$ cat src/rtl/seq_shift_add_mult_if.sv
// rtl/seq_shift_add_mult_if.sv - start/busy/done handshake and operand/product bus for the shift-add multiplier
interface seq_shift_add_mult_if #(
  parameter int N = 4
);
  logic           start;
  logic [N-1:0]   a;
  logic [N-1:0]   b;
  logic           busy;
  logic           done;
  logic [2*N-1:0] product;

  modport master (
    output start, a, b,
    input  busy, done, product
  );

  modport slave (
    input  start, a, b,
    output busy, done, product
  );
endinterface

$ cat src/rtl/seq_shift_add_mult.sv
// rtl/seq_shift_add_mult.sv - unsigned N x N sequential shift-and-add multiplier around one ripple adder
// Optional macro MULT_EARLY_EXIT_EN: zero operand skips the RUN iterations and finishes in one cycle.
module param_adder #(
  parameter int N = 4
) (
  input  logic [N-1:0] a,
  input  logic [N-1:0] b,
  input  logic         c_in,
  output logic [N-1:0] sum,
  output logic         cout
);
  logic [N:0] carry;

  always_comb begin
    carry    = '0;
    sum      = '0;
    carry[0] = c_in;
    for (int i = 0; i < N; i++) begin
      sum[i]       = a[i] ^ b[i] ^ carry[i];
      carry[i + 1] = (a[i] & b[i]) | (carry[i] & (a[i] ^ b[i]));
    end
  end

  assign cout = carry[N];
endmodule

module seq_shift_add_mult #(
  parameter int N = 4
) (
  input logic                clk,
  input logic                rst,
  seq_shift_add_mult_if.slave bus
);
  localparam int CW = $clog2(N) + 1;

  typedef enum logic [1:0] {
    IDLE = 2'd0,
    RUN  = 2'd1,
    DONE = 2'd2
  } state_t;

  state_t         state;
  state_t         state_nxt;
  logic [N-1:0]   mcand;
  logic [N-1:0]   acc_hi;
  logic [N-1:0]   acc_lo;
  logic [CW-1:0]  count;
  logic [2*N-1:0] product_q;
  logic [N-1:0]   addend;
  logic [N-1:0]   sum;
  logic           cout;
  logic           accept;
  logic           last_iter;
  logic           zero_op;
  logic           busy;
  logic           done;
  logic [2*N-1:0] shifted;

  assign addend = acc_lo[0] ? mcand : '0;

  param_adder #(.N(N)) u_adder (
    .a    (acc_hi),
    .b    (addend),
    .c_in (1'b0),
    .sum  (sum),
    .cout (cout)
  );

  // Carry-out becomes the new MSB so the full (N+1)-bit add survives the shift.
  assign shifted   = {cout, sum, acc_lo[N-1:1]};
  assign accept    = (state == IDLE) && bus.start;
  assign last_iter = (count == CW'(N - 1));

`ifdef MULT_EARLY_EXIT_EN
  assign zero_op = (bus.a == '0) || (bus.b == '0);
`else
  assign zero_op = 1'b0;
`endif

  always_ff @(posedge clk) begin
    if (rst) begin
      state <= IDLE;
    end else begin
      state <= state_nxt;
    end
  end

  always_comb begin
    state_nxt = state;
    busy      = 1'b0;
    done      = 1'b0;
    case (state)
      IDLE: begin
        if (bus.start) begin
          state_nxt = zero_op ? DONE : RUN;
        end
      end
      RUN: begin
        busy = 1'b1;
        if (last_iter) begin
          state_nxt = DONE;
        end
      end
      DONE: begin
        busy      = 1'b1;
        done      = 1'b1;
        state_nxt = IDLE;
      end
      default: state_nxt = IDLE;
    endcase
  end

  always_ff @(posedge clk) begin
    if (rst) begin
      mcand     <= '0;
      acc_hi    <= '0;
      acc_lo    <= '0;
      count     <= '0;
      product_q <= '0;
    end else if (accept) begin
      mcand  <= bus.a;
      acc_hi <= '0;
      acc_lo <= bus.b;
      count  <= '0;
      if (zero_op) begin
        product_q <= '0;
      end
    end else if (state == RUN) begin
      {acc_hi, acc_lo} <= shifted;
      count            <= count + 1'b1;
      if (last_iter) begin
        product_q <= shifted;
      end
    end
  end

  assign bus.busy    = busy;
  assign bus.done    = done;
  assign bus.product = product_q;
endmodule

$ cat src/flat_wrapper.sv
// flat-port wrapper written by rule: the top's interface ports become plain ports
module seq_shift_add_mult_flat 
#(
  parameter int N = 4
)
  (clk, rst, bus_start, bus_a, bus_b, bus_busy, bus_done, bus_product);
  seq_shift_add_mult_if #(.N(N)) bus_i ();
  input logic clk;
  input logic rst;
  input wire logic [$bits(bus_i.start)-1:0] bus_start;
  input wire logic [$bits(bus_i.a)-1:0] bus_a;
  input wire logic [$bits(bus_i.b)-1:0] bus_b;
  output wire logic [$bits(bus_i.busy)-1:0] bus_busy;
  output wire logic [$bits(bus_i.done)-1:0] bus_done;
  output wire logic [$bits(bus_i.product)-1:0] bus_product;
  assign bus_i.start = bus_start;
  assign bus_i.a = bus_a;
  assign bus_i.b = bus_b;
  assign bus_busy = bus_i.busy;
  assign bus_done = bus_i.done;
  assign bus_product = bus_i.product;
  seq_shift_add_mult #(.N(N)) u_core (.clk(clk), .rst(rst), .bus(bus_i));
endmodule
$ cat config.mk
export PLATFORM = ihp-sg13g2
export DESIGN_NAME = seq_shift_add_mult_flat
export DESIGN_NICKNAME = d
export VERILOG_FILES = /design/src/rtl/seq_shift_add_mult_if.sv /design/src/rtl/seq_shift_add_mult.sv /design/src/flat_wrapper.sv
export SDC_FILE = /design/constraint.sdc
export NUM_CORES = 1
export LEC_CHECK = 0
export ABC_AREA = 1
export BUFFER_PORTS_ARGS = -buffer_cell sg13g2_buf_2
export CORE_MARGIN = 18
export CORE_UTILIZATION = 50
export DETAILED_ROUTE_END_ITERATION = 10
export PLACE_DENSITY = 0.76
export SLEW_MARGIN = 0
export SYNTH_ARGS = -nofsm -noshare
export SYNTH_HDL_FRONTEND = slang
export SYNTH_SLANG_ARGS = --single-unit
$ cat constraint.sdc
create_clock -name clk -period 0.8 [get_ports clk]
set_input_delay 0.16 -clock clk [delete_from_list [all_inputs] [get_ports clk]]
set_output_delay 0.16 -clock clk [all_outputs]
set_load 0.01 [all_outputs]
==> Word level (Yosys, flattened, before mapping) <==
Cells that the tools add are included.
{ "word_totals": {"reg_bits": 25, "n_memories": 0, "ramBits": 0, "elab_cells": 48, "mem_bits_ro": 0, "output_inout_bits": 10, "in_bits": 11, "latchBits": 0} }
{ "classes": {"reduce_logical": 7, "bitwise": 18, "shift": 0, "magnitude_cmp": 0, "n_div": 0, "eq_ne": 5, "muxes": 11, "add_sub_neg": 1, "mul": 0} }
{ "op_table": {"columns": ["operator", "n"], "rows": [
  ["$mux 8", 3],
  ["$mux 4", 3],
  ["$and 1x1->1", 7],
  ["$xor 1x1->1", 7],
  ["$mux 2", 2],
  ["$pmux 2 s2", 1],
  ["$reduce_or 2->1", 2],
  ["$add 3x1->3 const B", 1],
  ["$eq 3x2->1 const B", 1],
  ["$or 1x1->1", 3],
  ["$reduce_and 3->1", 1],
  ["$eq 2x1->1 const B", 1],
  ["$eq 2x2->1 const B", 1],
  ["$logic_not 2->1", 1],
  ["$mux 1", 2],
  ["$ne 2x1->1 const B", 1],
  ["$ne 2x2->1 const B", 1],
  ["$reduce_and 2->1", 1],
  ["$reduce_bool 2->1", 1],
  ["$logic_and 1x1->1", 1],
  ["$not 1->1", 1]
]} }

==> Longest topological paths before layout <==
Gate-level depths: netlist (run 1).
{ "logic_depth": {"word_depth": 11, "depth_mapped": 9, "ltp_nobuf": 9} }

==> Hierarchy <==
A second synthesis (run 1) with hierarchy kept.
{ "unflattened": {"cells_unflattened": 165, "area_unflattened_um2": 2425.6} }
{ "by_module_without_submodules": {"columns": ["mod", "cells_each", "area_each_um2", "instances", "seq_area_each_um2"], "rows": [
  ["seq_shift_add_mult", 141, 2186.1, 1, 1224.7],
  ["param_adder", 24, 239.5, 1, 0.0]
]} }

==> Worst setup path before layout (run 1) <==
No wires, ideal clock.
{ "synth_timing": {"path_type": "reg2reg", "start": "reg u_core.acc_lo[0]", "end": "reg u_core.acc_hi[2]", "required_time_ns": 0.677, "t_arrival_ns": 0.752, "setup_time_ns": 0.123, "setup_slack_ns": -0.075, "stages_incl_launch_ff": 8, "path_cell_list": "dfrbpq_1 -> nand3_1 -> o21ai_1 -> nand2_1 -> nand2_1 -> nand2_1 -> nand2_2 -> a21oi_2"} }
{ "synth_via": {"elab_chain_cells": 7, "word_cells_on_any_way": 12} }
{ "synth_rtl": {"columns": ["element", "line_no", "rtl"], "rows": [
  ["start, declared", "seq_shift_add_mult.sv:46", "logic [N-1:0] acc_lo;"],
  ["start signal, assigned", "seq_shift_add_mult.sv:123", "acc_lo <= bus.b;"],
  ["start signal, assigned", "seq_shift_add_mult.sv:129", "{acc_hi, acc_lo} <= shifted;"],
  ["$mux 4 *", "seq_shift_add_mult.sv:59", "assign addend = acc_lo[0] ? mcand : '0;"],
  ["$and 1x1->1 or $xor 1x1->1 (tied branches)", "seq_shift_add_mult.sv:20", "carry[i + 1] = (a[i] & b[i]) | (carry[i] & (a[i] ^ b[i]));"],
  ["$and 1x1->1", "seq_shift_add_mult.sv:20", null],
  ["$or 1x1->1", "seq_shift_add_mult.sv:20", null],
  ["$and 1x1->1", "seq_shift_add_mult.sv:20", null],
  ["$or 1x1->1", "seq_shift_add_mult.sv:20", null],
  ["$xor 1x1->1 *", "seq_shift_add_mult.sv:19", "sum[i] = a[i] ^ b[i] ^ carry[i];"],
  ["end signal, assigned", "seq_shift_add_mult.sv:129", null],
  ["end, declared", "seq_shift_add_mult.sv:45", "logic [N-1:0] acc_hi;"]
]} }
Every way passes the cells marked *; elsewhere a longest branch is shown, timed or not.
A chain may end at the register's enable or synchronous reset.

==> Worst setup path after layout (run 1) <==
{ "layout_timing": {"start": "reg u_core.acc_lo[0]", "end": "reg u_core.product_q[6], in the netlist u_core.bus.product[6]"} }
{ "layout_via": {"elab_chain_cells": 10, "word_cells_on_any_way": 15} }
{ "layout_rtl": {"columns": ["element", "line_no", "rtl"], "rows": [
  ["$mux 4 *", "seq_shift_add_mult.sv:59", null],
  ["$and 1x1->1 or $xor 1x1->1 (tied branches)", "seq_shift_add_mult.sv:20", null],
  ["$and 1x1->1", "seq_shift_add_mult.sv:20", null],
  ["$or 1x1->1", "seq_shift_add_mult.sv:20", null],
  ["$and 1x1->1", "seq_shift_add_mult.sv:20", null],
  ["$or 1x1->1", "seq_shift_add_mult.sv:20", null],
  ["$xor 1x1->1 *", "seq_shift_add_mult.sv:19", null],
  ["$mux 8 *", "seq_shift_add_mult.sv:131", "if (last_iter) begin"],
  ["$mux 8 *", "seq_shift_add_mult.sv:128", "end else if (state == RUN) begin"],
  ["$mux 8 *", "seq_shift_add_mult.sv:120", "end else if (accept) begin"],
  ["end signal, assigned", "seq_shift_add_mult.sv:132", "product_q <= shifted;"],
  ["end, declared", "seq_shift_add_mult.sv:48", "logic [2*N-1:0] product_q;"]
]} }
Every way passes the cells marked *; elsewhere a longest branch is shown, timed or not. The select of a mux whose other input is x is not followed.

==> impl_results.md, run 1 <==
- Status: finished with violations
- Failing checks: setup timing
- Latest clock arrival within the worst-skew pair: approximately 200 ps
- Die height: about 100 um
- GPL Wtd Cong: 0.474
- Hold EP: u_core.state[0]$_SDFFE_PP0P_
- First-pass GRT wire length: 7680 um
- GRT overflow: 0
- Number of global-route vias before repair: ~1300
- H-tree depth: 2
- YS warnings: 1
- Setup WS pre-CTS: -124 ps
- RR Startpoint: u_core.acc_lo[0]$_SDFFE_PP0P_
- Register area share after synthesis: 0.528
- Post-DRT Antenna Nets: 0
- Leading post-synthesis cells by cell area: dfrbpq_1 53%, a21oi_1 8.2%, o21ai_1 8.2%, nand2_1 7.5%, inv_1 4.2%
- DRC: 0
- Post-Syn Area: 0.00232 mm^2
- Clock sink total: 25
- Largest net degree at the start of global routing: 9
- Pwr per Cell Area: approximately 740 mW/mm^2
- Port bufs: 20
- Distinct cells, synth: 20
- Final wirelength: approximately 4500 um
- Setup crit end kind: register
- Yosys reg bits: 25
- R2r setup slk: -160 ps
- Drt wl/cell: between 15 and 20 um
- Max Transition Viols Final: 0
- Setup-failing EPs final: 26
- Router iterations before antenna repair: 4
- Fill cell count: around 190
- VDD IR max: approximately 0.0059 V
- Post-synth top area cell: dfrbpq_1
- Most common cell in the netlist: dfrbpq_1
- Die area: 0.0108 mm^2
- Initial drt markers: 63
- Via density per instance: slightly below 5
- Worst setup margin: -162 ps
- Initial antenna violation count: 0
- CTS tree: built
- CTS hold repair buffers: 0
- DP Wirelength: 3390 um
- Clock root cell: buf_2
- Synth Flop Type: dfrbpq_1
- N_diodes: 0
- Synth top area share: 0.528
- Critical Path RT: approximately 890 ps
- Fin. Hold Viols: 0
- CP arrival: between 1000 and 1500 ps
- Instance count of the mapped netlist: around 150
- RSZ-0062 raised after global routing: true
- Rows: 17
- Tcrit/Tclk final: 1.20
- Pins over their fanout limit: 0
- I/O pin total: 21
- Layout cell share with drive strength beyond 1: 0.296
- Leak: around 87 nW
- Area Growth Syn to Fin: 43.7%
- Starting Density: 0.533
- CP Launch Type: register
- Multi-input gate area: ~990 um^2
- FF-to-FF End: u_core.bus.product[6]$_SDFFE_PP0P_
- Worst slew pin tran: 149 ps
- Tot Pwr: between 2 and 2.5 mW
- Crit Path Class: register to register
- Hold Path Stages: 2
- Post-synth top cells: 25 x dfrbpq_1, 24 x nand2_1, 21 x a21oi_1, 21 x o21ai_1, 18 x inv_1
- Critical path fanouts, max: 7
- Worst hold path class: input pin to register
- Clock slew at reported path FFs: 80 ps
- Peak Freq: 1040 MHz
- Rel. slew slack: 0.941
- CTS Buffer Depth: 2
- Post-layout nets: 267
- # Taps: 0
- Max cap viols: 0
- Die Width: between 100 and 150 um
- Reg2Reg Depth: 8
- Reg area: ~0.0012 mm^2
- Beginning of the worst hold path: rst
- TritonCTS Buffers: 5
- Core Area: ~0.0043 mm^2
- Vias post-DR: around 1300
- Core Util, Final: 0.766
- Tmin final: 962 ps
- All-Layer GR Usage: 0.0636
- Clk_skew: 5.80 ps
- Syn_area_per_cell: ~15 um^2
[power breakdown]
part,switching [mW],internal [mW]
clock network,0.267,0.137
logic,0.159,0.143
registers,0.0277,1.74
total,0.454,2.02
[sequential cells by signal (all words and copies together), names as in the netlist]
signal / count
u_core.acc_hi: 4
u_core.bus.product: 8
u_core.state: 2
u_core.acc_lo: 4
u_core.count: 3
u_core.mcand: 4
[layout make-up]
cell class | instances | share of cell area
flip-flops and latches | 25 | 0.369
clock inverters | 3 | 0.00490
clock buffers | 5 | 0.0136
multi-input cells | 101 | 0.298
tie cells | 25 | 0.0545
inverters | 22 | 0.0419
repair buffers | 76 | 0.218
[critical path, cell delays in order (launching register included)]
cell and delay [ps]:
dfrbpq_2 250, buf_2 100, a21oi_2 70, o21ai_1 150, nand2_2 80, nand2_1 40, nand2_1 60, nand2_2 70
a21oi_2 50
[cells in the final DEF, fill, tap and decap left out, types with 7 or more instances in the layout]
master / instances
nor2_2: 8
inv_1: 18
buf_2: 31
a21oi_1: 16
dfrbpq_1: 22
tiehi: 25
o21ai_1: 21
nand2_2: 10
a21oi_2: 7
buf_1: 43
nand2_1: 17
[logic make-up after synthesis]
family,after synthesis,share of synthesized area
AND/OR/NAND/NOR,53,0.185
XOR/XNOR,4,0.0250
AO/OA/AOI/OAI,44,0.177
other,1,0.00313
buffers and inverters,27,0.0822
flip-flops,25,0.528
[per-stage QoR]
step | std cells | cell area (um^2) | hold WS (ps) | setup TNS, ps
after global placement | 237 | 2990 | 289 | -898
after floorplan | 178 | 2500 | 213 | -147
final | 257 | 3330 | 96.5 | -2310
after global routing | 257 | 3330 | 78.6 | -3950
after detailed placement | 237 | 2990 | 284 | -1510
after CTS | 256 | 3280 | 86.6 | -2090
[worst max path at each step]
stage / startpoint / endpoint / slack [ps] / depth (start not counted)
6_report: u_core.acc_lo[0]$_SDFFE_PP0P_ / u_core.bus.product[6]$_SDFFE_PP0P_ / -160 / 8
5_1_grt: u_core.acc_lo[0]$_SDFFE_PP0P_ / u_core.bus.product[6]$_SDFFE_PP0P_ / -230 / 7
4_1_cts: u_core.state[0]$_SDFFE_PP0P_ / bus_busy / -140 / 6
3_5_place_dp: u_core.count[0]$_SDFFE_PP0P_ / u_core.bus.product[1]$_SDFFE_PP0P_ / -120 / 7
3_3_place_gp: u_core.count[0]$_SDFFE_PP0P_ / u_core.bus.product[2]$_SDFFE_PP0P_ / -100 / 7
2_1_floorplan: u_core.state[0]$_SDFFE_PP0P_ / u_core.bus.product[6]$_SDFFE_PP0P_ / -30 / 7
[metal layers]
| layer | routed length, um | global-route usage |
|---|---|---|
| Metal2 | 2740 | 0.181 |
| Metal5 | 0 | 0 |
| Metal4 | 147 | 0 |
| Metal3 | 1650 | 0.0865 |
[timing repair]
action | 4_1_cts | 5_1_grt
setup buffers | 12 | 4
setup endpoints to repair | 27 | 27
pin swaps | 14 | 9
gates resized for setup | 29 | 14
Note: power is estimated with default switching activity, not from simulation.
==> run 2, diff against run 1 <==
Settings changed: PLACE_DENSITY 0.76 to 0.83.
==> run 2 against run 1 <==
Total power is 1.4% higher. Core utilization is 1.6 points higher. The flow still finishes with violations (setup timing). Critical path type unchanged. Clock-buffer cell count stayed put.
==> impl_results.md, run 2 (synthesized netlist as in run 1, its figures left out) <==
- Area Growth Syn to Fin: 46.6%
- DRC: 0 (unchanged)
- Critical Path Source: u_core.acc_lo[0]$_SDFFE_PP0P_
- Drt wl/cell: 21.8 um (+24%)
- Final instance area: 0.00340 mm^2 (+2.1%)
- Setup tns final: -2740 ps (-432 ps)
- FF-to-FF End: u_core.acc_hi[3]$_SDFFE_PP0P_
- CTS tree: built
- Rel. slew slack: 0.944 (+0.00324)
- RSZ-0062 raised after global routing: true
- Critical-path top delay cell: dfrbpq_2
- Die area: 0.0108 mm^2 (unchanged)
- Tmin final: 993 ps (+30.2 ps)
- Worst setup margin: -193 ps (-30.2 ps)
- DP Wirelength: 3810 um (+12%)
- GRT overflow: 0 (unchanged)
- Max Transition Viols Final: 0 (unchanged)
- Status: finished with violations
- Post-DRT Antenna Nets: 0 (unchanged)
- CP Launch Type: register
- Die Width: 104 um (unchanged)
- Vias post-DR: 1367 (+8.7%)
- Max stage delay on crit path: 250 ps (about the same)
- # Taps: 0 (unchanged)
- Rows: 17 (unchanged)
- Post-layout nets: 268 (+0.37%)
- # placed instances: 233 (-1.7%)
- Tcrit/Tclk final: 1.24 (+0.0378)
- Largest net degree at the start of global routing: 9 (unchanged)
- Clock slew at reported path FFs: 80 ps (about the same)
- Setup crit end kind: register
- VDD IR max: 0.00923 V (+55%)
- Router iterations before antenna repair: 4 (unchanged)
- Initial antenna violation count: 0 (unchanged)
- Clk_skew: 7.12 ps (+1.32 ps)
- RR Startpoint: u_core.acc_lo[0]$_SDFFE_PP0P_
- Worst hold path class: input pin to register
- Leak: 84.8 nW (-2.7%)
- Beginning of the worst hold path: rst
- Tot Pwr: 2.51 mW (+1.4%)
- GPL Wtd Cong: 0.468 (-1.2%)
- Clock root cell: buf_2
- TritonCTS Buffers: 5 (unchanged)
- Critical path fanouts, max: 6 (-1)
- Layout cell share with drive strength beyond 1: 0.357 (+0.0609)
- Initial drt markers: 192 (+200%)
- Max reg flops: 8 (unchanged)
- Fill cell count: 183 (-4.2%)
- All-Layer GR Usage: 0.0699 (+0.00630)
- Pwr per Cell Area: 737 mW/mm^2 (-0.63%)
- Placed Area: 0.00295 mm^2 (-1.3%)
- Critical Path RT: 880 ps (about the same)
- CP arrival: 1070 ps (+20 ps)
- CTS hold repair buffers: 0 (unchanged)
- I/O pin total: 21 (unchanged)
- CTS Buffer Depth: 2 (unchanged)
- Final Non-Filler Cells: 258 (+0.39%)
- Setup-failing EPs final: 27 (+3.8%)
- Worst slew pin tran: 141 ps (-8.11 ps)
- Crit Path Class: register to register
- Max cap viols: 0 (unchanged)
- Most frequent cells in the layout: 38 x buf_1, 34 x buf_2, 25 x tiehi
- First-pass GRT wire length: 8270 um (+7.7%)
- Reg2Reg Depth: 8 (unchanged)
- Hold Path Stages: 2 (unchanged)
- Fin. Hold Viols: 0 (unchanged)
- Final wirelength: 5620 um (+24%)
- Cells along the critical path: nand2_1, nor2_1, a21oi_2, nor2b_2, nor2b_2, nor2_2, nor3_1, nor2_1
- Pins over their fanout limit: 0 (unchanged)
- Number of global-route vias before repair: 1312 (-2.5%)
- Clock sink total: 25 (unchanged)
- Via density per instance: 5.30 (+8.2%)
- R2r setup slk: -190 ps (-30 ps)
- N_diodes: 0 (unchanged)
- Latest clock arrival within the worst-skew pair: 200 ps (about the same)
- H-tree depth: 2 (unchanged)
- Starting Density: 0.533 (unchanged)
- Die height: 104 um (unchanged)
- Critical Path End: u_core.acc_hi[3]$_SDFFE_PP0P_
- Failing checks: setup timing
- Port bufs: 20 (unchanged)
- Core Area: 0.00435 mm^2 (unchanged)
- Peak Freq: 1010 MHz (-3.0%)
- Commonest non-fill, non-tap cell in the layout: buf_1
-- run 2: cell count changes in the layout (fill, tap and decap cells not counted), moves of 3 or more --
cell / delta
buf_8: +4
a21oi_1: -3
a21oi_2: +3
inv_2: +3
inv_1: -3
buf_2: +3
buf_1: -5
-- run 2: cell type report --
type	instances	area, um^2	area share
flip-flops and latches	25	1230	0.363
multi-input cells	101	1010	0.298
repair buffers	77	766	0.225
tie cells	25	181	0.0534
inverters	22	145	0.0427
clock buffers	5	45.4	0.0133
clock inverters	3	16.3	0.00480
-- run 2: worst min-delay path by stage --
stage / to / slack [ps]
floorplan: u_core.bus.product[4]$_SDFFE_PP0P_ / 210
global placement: u_core.mcand[3]$_SDFFE_PP0P_ / 280
detailed placement: u_core.bus.product[0]$_SDFFE_PP0P_ / 300
CTS: u_core.bus.product[5]$_SDFFE_PP0P_ / 90
global route: u_core.state[1]$_SDFFE_PP0P_ / 90
finish: u_core.state[0]$_SDFFE_PP0P_ / 120
-- run 2: repair_timing --
item                       CTS  global route
pin swaps                   18            16
gates resized for setup     35            24
setup buffers                8             9
setup endpoints to repair   26            27
-- run 2: worst max-delay path, delay by kind of cell, from the launching register on --
kind,cells,cell delay [ps]
simple gates,7,520
compound gates,1,100
flops,1,250
-- run 2: stage by stage --
stage	util	setup WS [ps]	hold WS, ps
floorplan	-	-26.9	213
global placement	0.679	-50.5	284
detailed placement	0.679	-145	295
CTS	0.744	-133	87.0
global route	0.782	-307	93.6
finish	0.782	-193	119
-- run 2: power breakdown --
part / switching [mW] / internal [mW]
registers: 0.0273 / 1.74
clock network: 0.269 / 0.137
logic: 0.178 / 0.158
-- run 2: layer usage --
| metal | routed length [um] | up-vias | track usage |
|---|---|---|---|
| Metal1 | - | 697 | - |
| Metal2 | 3210 | 597 | 0.206 |
| Metal3 | 1790 | 73 | 0.0841 |
| Metal4 | 619 | 0 | 0.00724 |
| Metal5 | 0 | - | 0 |
==> run 3, diff against run 2 <==
Settings changed: CORE_UTILIZATION 50 to 56, CTS_CLUSTER_SIZE set to 6, PLACE_DENSITY 0.83 to 0.88.
Clock period 0.8 ns to 1.1 ns, I/O delays scaled along.
==> run 3 against run 2 <==
The run now ends clean. Total power fell by 31%. Highest routed layer unchanged. Fmax is essentially flat. Largest power group unchanged. Die area is 7.1% lower. Clock-buffer cell count is the same. Largest cell class unchanged. Clock power shrank 28%. Non-clock buffer count is 43 lower. Via count decreased by 14%. Critical path depth decreased by 2. Critical endpoint is now u_core.acc_lo[0]$_SDFFE_PP0P_. Worst setup slack better by 300 ps.
==> impl_results.md, run 3 (synthesized netlist as in run 1, its figures left out) <==
- Die area: 0.0101 mm^2 (-7.1%)
- Largest net degree at the start of global routing: 9 (unchanged)
- Hold Path Stages: 2 (unchanged)
- GRT overflow: 0 (unchanged)
- Number of global-route vias before repair: 1206 (-8.1%)
- Reg2Reg Depth: 6 (-2)
- Cells along the critical path: inv_2, nor2_2, buf_1, buf_1, o21ai_1, a21oi_1
- Die height: 100 um (-3.6%)
- Layout cell share with drive strength beyond 1: 0.181 (-0.175)
- Latest clock arrival within the worst-skew pair: 210 ps (about the same)
- Setup-failing EPs final: 0 (-100%)
- # Taps: 0 (unchanged)
- Final wirelength: 4320 um (-23%)
- Fin. Hold Viols: 0 (unchanged)
- Critical path fanouts, max: 8 (+2)
- Post-DRT Antenna Nets: 0 (unchanged)
- Max stage delay on crit path: 210 ps (-40 ps)
- Fill cell count: 200 (+9.3%)
- Area Growth Syn to Fin: 20.1%
- CTS hold repair buffers: 0 (unchanged)
- Port bufs: 20 (unchanged)
- Rel. slew slack: 0.921 (-0.0229)
- Leak: 78.0 nW (-8.1%)
- Hold Slack: 154 ps (+35.4 ps)
- Die Width: 100 um (-3.6%)
- Clk_skew: 6.11 ps (-1.01 ps)
- Max cap viols: 0 (unchanged)
- FF-to-FF End: u_core.acc_lo[0]$_SDFFE_PP0P_
- VDD IR max: 0.00930 V (+0.77%)
- RR Startpoint: u_core.state[0]$_SDFFE_PP0P_
- Beginning of the worst hold path: rst
- Worst hold path class: input pin to register
- Tcrit/Tclk final: 0.903 (-0.338)
- Commonest non-fill, non-tap cell in the layout: buf_2
- Placed Area: 0.00267 mm^2 (-9.5%)
- N_diodes: 0 (unchanged)
- DRC: 0 (unchanged)
- Setup WS pre-CTS: 61.6 ps (+207 ps)
- Clock sink total: 25 (unchanged)
- Pwr per Cell Area: 617 mW/mm^2 (-16%)
- Most used cell, CP: buf_1
- All-Layer GR Usage: 0.0677 (-0.00221)
- Setup tns final: 0 ps (+2740 ps)
- Core Area: 0.00386 mm^2 (-11%)
- Vias post-DR: 1182 (-14%)
- Router iterations before antenna repair: 4 (unchanged)
- Hold EP: u_core.state[0]$_SDFFE_PP0P_
- Setup crit end kind: register
- R2r setup slk: 110 ps (+300 ps)
- Initial drt markers: 79 (-59%)
- Post-layout nets: 225 (-16%)
- Via density per instance: 5.50 (+3.8%)
- Tot Pwr: 1.72 mW (-31%)
- Tmin final: 993 ps (+0.841 ps)
- Final instance area: 0.00279 mm^2 (-18%)
- TritonCTS Buffers: 5 (unchanged)
- Max Transition Viols Final: 0 (unchanged)
- Critical-path top delay cell: dfrbpq_1
- Status: completed
- Initial antenna violation count: 0 (unchanged)
- Critical Path RT: 1190 ps (+310 ps)
- Pins over their fanout limit: 0 (unchanged)
- RSZ-0062 raised after global routing: false
- GPL Wtd Cong: 0.469 (+0.17%)
- Worst slew pin tran: 198 ps (+57.5 ps)
- Most frequent cells in the layout: 26 x buf_2, 25 x tiehi, 24 x nand2_1, 24 x dfrbpq_1
- DP Wirelength: 3450 um (-9.5%)
- First-pass GRT wire length: 7190 um (-13%)
- CTS Buffer Depth: 2 (unchanged)
- Starting Density: 0.601 (+0.0674)
- Crit Path Class: register to register
- CTS tree: built
- H-tree depth: 2 (unchanged)
- CP arrival: 1080 ps (about the same)
- Rows: 16 (-1)
- CP Launch Type: register
- Peak Freq: 1010 MHz (about the same)
- Drt wl/cell: 20.1 um (-7.7%)
- Clock slew at reported path FFs: 80 ps (about the same)
- Worst setup margin: 107 ps (+299 ps)
- I/O pin total: 21 (unchanged)
- Max reg flops: 8 (unchanged)
- Clock root cell: buf_2
-- run 3: changes by cell type in the layout (fill, tap and decap cells not counted), sizes merged --
cell and change:
buf -43
-- run 3: timing repair --
action,4_1_cts,5_1_grt
setup endpoints to repair,0,10
endpoints found under the hold margin,0,0
gates resized for setup,0,3
setup buffers,0,6
-- run 3: stage by stage --
| step | instances | utilization |
|---|---|---|
| 6_report | 215 | 0.721 |
| 5_1_grt | 215 | 0.721 |
| 4_1_cts | 209 | 0.708 |
| 3_5_place_dp | 201 | 0.692 |
| 3_3_place_gp | 201 | 0.692 |
| 2_1_floorplan | 178 | - |
-- run 3: worst max-delay path, delay by kind of cell (launching register included) --
family                 cells  cell delay, ps
flip-flops                 1             210
AND/OR/NAND/NOR            1             100
buffers and inverters      3             340
AO/OA/AOI/OAI              2             220
-- run 3: how the worst max path moves through the flow --
| stage | endpoint | startpoint | depth (start not counted) | slack, ps |
|---|---|---|---|---|
| after floorplan | u_core.acc_hi[2]$_SDFFE_PP0P_ | u_core.acc_lo[0]$_SDFFE_PP0P_ | 7 | 230 |
| after global placement | u_core.acc_hi[3]$_SDFFE_PP0P_ | u_core.acc_lo[0]$_SDFFE_PP0P_ | 7 | 130 |
| after detailed placement | u_core.acc_hi[2]$_SDFFE_PP0P_ | u_core.acc_lo[0]$_SDFFE_PP0P_ | 7 | 60 |
| after CTS | u_core.acc_hi[2]$_SDFFE_PP0P_ | u_core.acc_lo[0]$_SDFFE_PP0P_ | 7 | 30 |
| after global routing | u_core.bus.product[5]$_SDFFE_PP0P_ | u_core.acc_lo[0]$_SDFFE_PP0P_ | 6 | 5 |
| final | u_core.acc_lo[0]$_SDFFE_PP0P_ | u_core.state[0]$_SDFFE_PP0P_ | 6 | 110 |
-- run 3: final cells by class --
class / count / area (um^2) / share of cell area
flip-flops and latches: 25 / 1230 / 0.440
multi-input cells: 101 / 900 / 0.323
repair buffers: 34 / 285 / 0.102
tie cells: 25 / 181 / 0.0651
inverters: 22 / 131 / 0.0469
clock buffers: 5 / 45.4 / 0.0163
clock inverters: 3 / 16.3 / 0.00586
-- run 3: power by group --
group / switching (mW) / internal, mW / total [mW]
clock: 0.192 / 0.0997 / 0.292
sequential: 0.0191 / 1.26 / 1.28
combinational: 0.0940 / 0.0511 / 0.145
-- run 3: routing by layer --
metal / part of all wire / track usage / routed length (um) / vias up
Metal5: 0 / 0 / 0 / -
Metal4: 0.075 / 0.00498 / 324 / 0
Metal3: 0.40 / 0.0972 / 1730 / 51
Metal2: 0.52 / 0.180 / 2260 / 522
Metal1: - / - / - / 609
